**config.mk**
```make
export PLATFORM = asap7
export DESIGN_NAME = objects_mux_n
export DESIGN_NICKNAME = d
export VERILOG_FILES = /design/src/rtl/objects_mux_pkg.sv /design/src/rtl/layer_priority_enc.sv /design/src/rtl/objects_mux_n.sv
export SDC_FILE = /design/constraint.sdc
export NUM_CORES = 1
export LEC_CHECK = 0
export BUFFER_PORTS_ARGS = -buffer_cell BUFx4_ASAP7_75t_R
export CAP_MARGIN = 0
export CORE_ASPECT_RATIO = 0.5
export CORE_MARGIN = 1.5
export CORE_UTILIZATION = 54
export CORNER = TC
export DETAILED_ROUTE_END_ITERATION = 12
export GPL_ROUTABILITY_DRIVEN = 0
export GPL_TIMING_DRIVEN = 0
export PLACE_DENSITY = 0.84
export SYNTH_ARGS = -nofsm -noshare
export SYNTH_HDL_FRONTEND = slang
export SYNTH_SLANG_ARGS = --single-unit
export TNS_END_PERCENT = 1
```
**constraint.sdc**
```tcl
# times in ps, capacitances in fF
create_clock -name clk -period 335 [get_ports clk]
set_clock_uncertainty 10 [all_clocks]
set_input_delay 33.5 -clock clk [delete_from_list [all_inputs] [get_ports clk]]
set_output_delay 33.5 -clock clk [all_outputs]
set_load 0.5 [all_outputs]
```
**src/rtl/objects_mux_pkg.sv**
```systemverilog
// rtl/objects_mux_pkg.sv - shared constants and pair-index helpers for the layer compositor
package objects_mux_pkg;

  localparam int MAX_LAYERS = 8;

  function automatic int num_pairs(input int n);
    return n * (n - 1) / 2;
  endfunction

  // Flat index of unordered pair (i,j), i<j, enumerated row by row.
  function automatic int pair_idx(input int i, input int j, input int n);
    return i * (2 * n - i - 1) / 2 + (j - i - 1);
  endfunction

endpackage

```
**src/rtl/layer_priority_enc.sv**
```systemverilog
// rtl/layer_priority_enc.sv - combinational lowest-index-first priority encoder
module layer_priority_enc #(
  parameter  int N  = 4,
  localparam int IW = (N > 1) ? $clog2(N) : 1
) (
  input  logic [N-1:0]  req,
  output logic          found,
  output logic [IW-1:0] idx
);

  // Scan downward so the lowest requesting index is the last write.
  always_comb begin
    found = 1'b0;
    idx   = '0;
    for (int i = N - 1; i >= 0; i--) begin
      if (req[i]) begin
        found = 1'b1;
        idx   = IW'(i);
      end
    end
  end

endmodule

```
**src/rtl/objects_mux_n.sv**
```systemverilog
// rtl/objects_mux_n.sv - N-layer priority pixel compositor with per-frame pairwise collision capture
module objects_mux_n
  import objects_mux_pkg::*;
#(
  parameter  int               NUM_LAYERS  = 4,
  parameter  int               RGB_W       = 8,
  parameter  logic [RGB_W-1:0] TRANSPARENT = 8'hFF,
  localparam int               NUM_PAIRS   = num_pairs(NUM_LAYERS),
  localparam int               IDX_W       = $clog2(NUM_LAYERS)
) (
  input  logic                        clk,
  input  logic                        reset,
  input  logic                        startOfFrame,
  input  logic [NUM_LAYERS-1:0]       drawReq,
  input  logic [NUM_LAYERS*RGB_W-1:0] layerRGB,
  input  logic [NUM_LAYERS-1:0]       layerEnable,
  input  logic [RGB_W-1:0]            backGroundRGB,
  output logic [RGB_W-1:0]            RGBOut,
  output logic                        winnerValid,
  output logic [IDX_W-1:0]            winnerIdx,
  output logic [NUM_PAIRS-1:0]        collisionFrame,
  output logic                        collisionPulse
);

  if (NUM_LAYERS < 2 || NUM_LAYERS > MAX_LAYERS) begin : g_bad_layers
    $error("objects_mux_n: NUM_LAYERS out of range");
  end

  logic [NUM_LAYERS-1:0]       eff_req;
  logic [NUM_PAIRS-1:0]        pair_hit;
  logic [NUM_LAYERS-1:0]       eff_s1;
  logic [NUM_LAYERS*RGB_W-1:0] rgb_s1;
  logic [RGB_W-1:0]            bg_s1;
  logic [NUM_PAIRS-1:0]        pair_s1;
  logic                        sof_s1;
  logic [NUM_PAIRS-1:0]        coll_acc;
  logic [NUM_PAIRS-1:0]        coll_base;
  logic                        win_found;
  logic [IDX_W-1:0]            win_idx;

  // A colour-keyed pixel counts as no request, for both drawing and collisions.
  for (genvar i = 0; i < NUM_LAYERS; i++) begin : g_eff
    assign eff_req[i] = drawReq[i] & layerEnable[i] &
                        (layerRGB[i*RGB_W +: RGB_W] != TRANSPARENT);
  end

  for (genvar i = 0; i < NUM_LAYERS; i++) begin : g_pair_i
    for (genvar j = i + 1; j < NUM_LAYERS; j++) begin : g_pair_j
      assign pair_hit[pair_idx(i, j, NUM_LAYERS)] = eff_req[i] & eff_req[j];
    end
  end

  always_ff @(posedge clk or posedge reset) begin
    if (reset) begin
      eff_s1  <= '0;
      rgb_s1  <= '0;
      bg_s1   <= '0;
      pair_s1 <= '0;
      sof_s1  <= 1'b0;
    end else begin
      eff_s1  <= eff_req;
      rgb_s1  <= layerRGB;
      bg_s1   <= backGroundRGB;
      pair_s1 <= pair_hit;
      sof_s1  <= startOfFrame;
    end
  end

  layer_priority_enc #(.N(NUM_LAYERS)) u_enc (
    .req   (eff_s1),
    .found (win_found),
    .idx   (win_idx)
  );

  // Hits on the frame-start pixel belong to the new frame, so they are never masked by the old one.
  assign coll_base = sof_s1 ? '0 : coll_acc;

  always_ff @(posedge clk or posedge reset) begin
    if (reset) begin
      RGBOut         <= '0;
      winnerValid    <= 1'b0;
      winnerIdx      <= '0;
      collisionFrame <= '0;
      collisionPulse <= 1'b0;
      coll_acc       <= '0;
    end else begin
      RGBOut         <= win_found ? rgb_s1[win_idx*RGB_W +: RGB_W] : bg_s1;
      winnerValid    <= win_found;
      winnerIdx      <= win_idx;
      collisionPulse <= |(pair_s1 & ~coll_base);
      if (sof_s1) begin
        collisionFrame <= coll_acc;
        coll_acc       <= pair_s1;
      end else begin
        coll_acc       <= coll_acc | pair_s1;
      end
    end
  end

endmodule

```
==> impl_metrics.json, run 1 <==
{
  "setup_viol": 0,
  "drive_gt1_share_pct": 50.51,
  "grt_max_degree": 35,
  "io_pins": 69,
  "leakage_uw": 0.04339,
  "cts_buffer_depth": 2,
  "final_max_slew_viol_count": 0,
  "min_to": "rgb_s1[26]$_DFF_PP0_",
  "post_synth_num_cell_types": 23,
  "htree_levels": 3,
  "reg2reg_to": "RGBOut[6]$_DFF_PP0_",
  "slew_headroom_pct": 77.64,
  "final_common_cell": "BUFx2",
  "r2r_setup_slack_ps": 68,
  "die_area_sq_um": 139.2,
  "async_flop_share_pct": 100.0,
  "seq_area_frac_synth_pct": 70.14,
  "final_util_pct": 87.65,
  "ir_drop_uv": 4325,
  "synth_top_area_cell": "DFFASRHQNx1",
  "hold_viol_final": 0,
  "cpPeakStageDelay_ps": 83,
  "critPathRequiredTime_ps": 373,
  "cp_slowest_cell": "DFFASRHQNx1",
  "die_x_um": 15.25,
  "antenna_cells": 0,
  "synth.avg_cell_area_sq_um": 0.1939,
  "first_iter_violations": 83,
  "synth_simple_gate_area_share_pct": 11.40,
  "vias_per_cell": 6.299,
  "fin_tns_setup_ps": 0,
  "design_area_sq_um": 63.54,
  "cts_resized": 0,
  "syn_area_sq_um": 40.53,
  "status": "finished clean",
  "yosysTopAreaCellShare_pct": 70.14,
  "synthTopCellsByArea": "DFFASRHQNx1 (70%), OA21x2 (3.5%), INVx1 (3.3%)",
  "worstPathArrival_ps": 306,
  "max_cap_violations": 0,
  "syn_to_final_growth_pct": 56.76,
  "path_delay_family": "flip-flops",
  "fin_crit_sh_pct": 79.79,
  "worst_pin_slew_ps": 71.56,
  "synth-xor-area-share_pct": 0,
  "rows": 22,
  "drt-pass1-iter-count": 4,
  "ant_nets": 0,
  "crit_fanout": 10,
  "place_area_sq_um": 52.65,
  "fp.dieH_um": 9.126,
  "initial_core_util_pct": 55.91,
  "critical_path_class": "reg2reg",
  "route.detailed.drc": 0,
  "layout_common_cells": "BUFx2 (125), BUFx4 (77), DFFASRHQNx1 (75), TIEHIx1 (75), INVx1 (30)",
  "synth_compound_area_share_pct": 12.95,
  "fmax_mhz": 3741,
  "wl_per_cell_um": 1.944,
  "io_buffers": 68,
  "r2r-start": "eff_s1[1]$_DFF_PP0_",
  "postCtsSetupBuffers": 0,
  "final_net_count": 537,
  "synth-main-ff-cell": "DFFASRHQNx1",
  "grt_pass1_wl_um": 1381,
  "hold_depth": 3,
  "syn_inst": 209,
  "period_needed_ps": 267.3,
  "rsz0062_at_grt": "no",
  "clock-root-buffer": "BUFx4",
  "min-delay-path-class": "in2reg",
  "grt-ovfl-total": 0,
  "cts_sinks": 75,
  "dp.final_hpwl_um": 595.3,
  "cts.clk_slew.worst_paths_ps": 25,
  "fp.coreArea_sq_um": 72.49,
  "numCtsBuffers": 9,
  "synth_comb_area_leader": "compound AO/OA/AOI/OAI gates",
  "cts_tree": "built",
  "power_density_mw_per_mm2": 8405,
  "yosys.area_share.adder_pct": 0,
  "synth-seq-cells": 75,
  "grtUsageTotal_pct": 7.813,
  "grt_pass1_vias": 2986,
  "clk_latency_ps": 65,
  "critPathLaunchType": "register",
  "worstPathCellList": "NAND2x2 -> BUFx6f -> OR4x1 -> OA211x2 -> AOI22x1",
  "yosysWarnings": 1,
  "critPathBufInv": 1,
  "critPathCaptureType": "register",
  "holdCritStartpoint": "layerRGB[26]",
  "rr_worst_depth": 5,
  "nFillCells": 212,
  "vias": 3370,
  "routed_wl_um": 1040
}
## worst max path at each step
stage	start	to	slack, ps	cells past startpoint
after CTS	eff_s1[1]$_DFF_PP0_	RGBOut[6]$_DFF_PP0_	81	5
after floorplan	eff_s1[1]$_DFF_PP0_	RGBOut[6]$_DFF_PP0_	89	5
after detailed placement	eff_s1[1]$_DFF_PP0_	RGBOut[6]$_DFF_PP0_	77	5
after global routing	eff_s1[1]$_DFF_PP0_	RGBOut[6]$_DFF_PP0_	68	5
after global placement	reset	rgb_s1[22]$_DFF_PP0_	35	2
final	eff_s1[1]$_DFF_PP0_	RGBOut[6]$_DFF_PP0_	68	5
## registers in the layout, summed over array words and instances, names as in the netlist
register,count
collisionPulse,1
winnerIdx,2
winnerValid,1
rgb_s1,32
eff_s1,4
coll_acc,6
RGBOut,8
pair_s1,6
sof_s1,1
collisionFrame,6
bg_s1,8
## power by group
part | leakage [uW] | switching, uW | internal (uW)
Clock | 0.00254 | 93.5 | 103
Sequential | 0.0130 | 8.96 | 218
Combinational | 0.0279 | 46.8 | 63.1
Total | 0.0434 | 149 | 385
## per-layer routing
layer / part of all wire, % / track usage [%] / wire length (um) / vias to the layer above
M1: - / - / - / 1179
M6: 0 / 0 / 0 / 0
M3: 52 / 16.62 / 544 / 336
M2: 28 / 14.56 / 289 / 1785
M5: 5.9 / 3.816 / 61 / 0
M7: 0 / 0 / 0 / -
M4: 14 / 3.221 / 145 / 70
## worst register-to-register path: stages, from the launching register on
cell,delay [ps]
DFFASRHQNx1,83
NAND2x2,30
BUFx6f,31
OR4x1,41
OA211x2,39
AOI22x1,17
## synth_stat cells (3+ instances only)
library cell,instances
DFFASRHQNx1,75
INVx1,31
OA21x2,14
NAND2x1,11
AND4x1,10
AOI22x1,8
OA211x2,8
OR3x1,8
NOR2x1,7
OAI21x1,7
OR4x2,6
AO21x1,4
BUFx2,3
OAI22x1,3
OR4x1,3
## timing repair
| action | 4_1_cts | 5_1_grt |
|---|---|---|
| setup endpoints to repair | 0 | 0 |
| endpoints found under the hold margin | 51 | 31 |
| hold buffers | 91 | 31 |
## logic make-up after synthesis
family                 count (synthesis)
flip-flops                            75
AO/OA/AOI/OAI                         45
other                                  1
buffers and inverters                 40
AND/OR/NAND/NOR                       48
## stage by stage
| step | hold WS (ps) | setup slack, ps | instances | power [uW] |
|---|---|---|---|---|
| after global placement | 35.99 | 35.21 | 395 | 311.8 |
| final | 2.544 | 67.69 | 535 | 534.0 |
| after detailed placement | 36.06 | 76.74 | 397 | 315.4 |
| after global routing | -1.051 | 67.85 | 535 | 546.2 |
| after floorplan | 13.12 | 88.99 | 283 | 276.7 |
| after CTS | 0.04767 | 80.76 | 504 | 519.4 |
## layout make-up
cell class	count	area, sq um	share of cell area (%)
Tap cell	44	1.283	2.019
Multi-Input combinational cell	93	9.871	15.53
Clock buffer	14	1.823	2.868
Tie cell	75	3.281	5.163
Buffer	7	0.6853	1.078
Sequential cell	75	28.43	44.75
Clock inverter	2	0.1750	0.2754
Timing Repair Buffer	192	16.48	25.93
Inverter	33	1.516	2.386
Note: power is estimated with default switching activity, not from simulation.
==> run 2, diff against run 1 <==
- ABC_AREA: default -> 1
- CORE_UTILIZATION: 54 -> 50
- PLACE_DENSITY: 0.84 -> 0.82
- clock period: 335 -> 225 ps (I/O delays scaled with it)
==> run 2 against run 1 <==
  * The run now ends with negative hold slack, negative setup slack unresolved
  * Global-route usage increased by 0.67 points
  * Via count up 6.2%
  * Sequential cell count unchanged
  * Sequential power increased by 48%
  * Utilization down 4.5 points
  * Area after synthesis increased by 5.5%
  * Routed wire length rose by 9.1%
  * First-iteration DRC count decreased by 18%
  * Design area grew 6.2%
  * Sequential share of layout area is 2.6 points lower
  * Critical endpoint is now RGBOut[0]$_DFF_PP0_
  * Largest power group unchanged
==> impl_metrics.json, run 2 <==
{
  "synthTopCellsByArea": "DFFASRHQNx1 (66%), AOI21x1 (10%), OAI21x1 (6.0%)",
  "syn_inst": 230,
  "grt_pass1_wl_um": 1616,
  "dp.final_hpwl_um": 648.7,
  "final_net_count": 585,
  "syn_to_final_growth_pct": 57.80,
  "fp.coreArea_sq_um": 81.15,
  "io_buffers": 68,
  "critPathRequiredTime_ps": 261,
  "layout_common_cells": "BUFx2 (145), BUFx4 (77), DFFASRHQNx1 (75), TIEHIx1 (75), AOI21x1 (38)",
  "r2r-start": "eff_s1[2]$_DFF_PP0_",
  "critPathCaptureType": "register",
  "reg2reg_to": "RGBOut[0]$_DFF_PP0_",
  "multi_input_area_sq_um": 12.03,
  "synth-seq-cells": 75,
  "grt_max_degree": 30,
  "seq_area_frac_synth_pct": 66.46,
  "synth_simple_gate_area_share_pct": 8.998,
  "grtUsageTotal_pct": 8.483,
  "max_cap_violations": 0,
  "initial_core_util_pct": 52.71,
  "routed_wl_um": 1135,
  "post_synth_num_cell_types": 22,
  "yosys.area_share.adder_pct": 0,
  "synth-xor-area-share_pct": 0,
  "numCtsBuffers": 9,
  "r2r_setup_slack_ps": -14,
  "vias": 3580,
  "async_flop_share_pct": 100.0,
  "die_area_sq_um": 153.4,
  "slew_headroom_pct": 58.67,
  "power_density_mw_per_mm2": 11260,
  "die_x_um": 16.08,
  "yosysTopAreaCellShare_pct": 66.46,
  "status": "finished with violations",
  "synth_common_cells": "DFFASRHQNx1 (75), AOI21x1 (38), INVx1 (34), OAI21x1 (22), AND2x2 (14)",
  "synth_comb_area_leader": "compound AO/OA/AOI/OAI gates",
  "critical_path_class": "reg2reg",
  "design_area_sq_um": 67.51,
  "drt-pass1-iter-count": 4,
  "vias_per_cell": 6.130,
  "total_power_uw": 760.0,
  "first_iter_violations": 68,
  "place_area_sq_um": 54.89,
  "seq_area_sq_um": 28.43,
  "setup_viol": 8,
  "ant_nets": 0,
  "rr_worst_depth": 6,
  "leakage_uw": 0.04734,
  "cts_buffer_depth": 2,
  "cts_sinks": 75,
  "clock-root-buffer": "BUFx4",
  "synth_compound_area_share_pct": 18.88,
  "m3_usage_pct": 18.63,
  "cts_tree": "built",
  "fmax_mhz": 4193,
  "antenna_cells": 0,
  "grt_busiest_layer": "M3",
  "violations": "negative hold slack, negative setup slack",
  "rows": 23,
  "clk_latency_ps": 64,
  "ir_drop_uv": 6048,
  "largest_reg_flops": 32,
  "fp.dieH_um": 9.540,
  "synth-main-ff-cell": "DFFASRHQNx1",
  "nFillCells": 257,
  "cts.clk_slew.worst_paths_ps": 23,
  "grt-ovfl-total": 0,
  "hold_viol_final": 2,
  "final_common_cell": "BUFx2",
  "final_max_slew_viol_count": 0,
  "htree_levels": 3,
  "fin_crit_sh_pct": 106.0,
  "synth_top_area_cell": "DFFASRHQNx1",
  "fin_ws_ps": -13.51,
  "syn_area_sq_um": 42.78,
  "critPathLaunchType": "register",
  "hold_slack_ps": -1.039,
  "rsz0062_at_grt": "yes",
  "worst_pin_slew_ps": 132.3,
  "grtUsagem4_pct": 3.541,
  "synth.avg_cell_area_sq_um": 0.1860,
  "synth_most_common_cell": "DFFASRHQNx1",
  "largest_register": "rgb_s1",
  "worstPathArrival_ps": 274,
  "route.detailed.drc": 0,
  "grt_pass1_vias": 3372,
  "min-delay-path-class": "in2async",
  "period_needed_ps": 238.5,
  "io_pins": 69,
  "grtUsagem2_pct": 15.96,
  "crit_fanout": 10,
  "drive_gt1_share_pct": 49.26,
  "wl_per_cell_um": 1.943,
  "yosysWarnings": 1,
  "reg.largest.list": "rgb_s1: 32 flops, RGBOut: 8 flops, bg_s1: 8 flops"
}
run 2: cell families after synthesis:
| group | Yosys count |
|---|---|
| flip-flops | 75 |
| AO/OA/AOI/OAI | 71 |
| buffers and inverters | 42 |
| AND/OR/NAND/NOR | 41 |
| other | 1 |
run 2: how the worst max path moves through the flow:
stage	from	to	slack, ps	cells past startpoint
global placement	reset	rgb_s1[30]$_DFF_PP0_	-67	2
CTS	eff_s1[3]$_DFF_PP0_	RGBOut[6]$_DFF_PP0_	-4	7
detailed placement	eff_s1[0]$_DFF_PP0_	RGBOut[0]$_DFF_PP0_	-28	6
global route	eff_s1[3]$_DFF_PP0_	RGBOut[6]$_DFF_PP0_	-20	7
floorplan	eff_s1[0]$_DFF_PP0_	RGBOut[4]$_DFF_PP0_	-9	6
finish	eff_s1[2]$_DFF_PP0_	RGBOut[0]$_DFF_PP0_	-14	6
run 2: timing repair:
action	CTS	global route
gates resized for setup	2	0
setup endpoints to repair	9	8
setup buffers	8	0
endpoints found under the hold margin	73	39
hold buffers	101	39
pin swaps	3	1
cloned	1	0
run 2: critical path, cell delays in order, from the launching register on:
cell         delay, ps
DFFASRHQNx1         79
NAND2x1             25
AOI21x1             23
BUFx6f              33
AOI21x1             17
AOI21x1             14
AOI21x1             17
run 2: where the power goes:
group | total, uW | internal, uW | switching, uW
Sequential | 336 | 323 | 13.4
Combinational | 190 | 101 | 88.9
Clock | 234 | 103 | 131
Total | 760 | 527 | 233
run 2: layout make-up:
class                   count  share of cell area (%)
flip-flops and latches     75                   42.12
repair buffers            219                   27.52
multi-input cells         112                   17.82
tie cells                  75                   4.860
inverters                  37                   2.678
well taps                  46                   1.987
clock buffers              13                   1.944
plain buffers               5                  0.8639
clock inverters             2                  0.2160
run 2: layer usage:
layer,up-vias,routed length [um]
M7,-,0
M3,337,613
M2,1888,316
M6,0,0
M4,80,136
M5,2,69
M1,1273,-
run 2: stage by stage:
step / std cells / utilization (%) / hold WS [ps] / worst slack (ps) / TNS, ps
floorplan: 304 / - / 2.124 / -8.967 / -231.2
global placement: 418 / 66.91 / 25.04 / -66.97 / -4882
detailed placement: 420 / 67.64 / 25.07 / -28.32 / -208.4
CTS: 545 / 79.68 / -10.91 / -4.086 / -13.29
global route: 584 / 83.18 / 0.5906 / -20.03 / -130.8
finish: 584 / 83.18 / -1.039 / -13.51 / -86.78
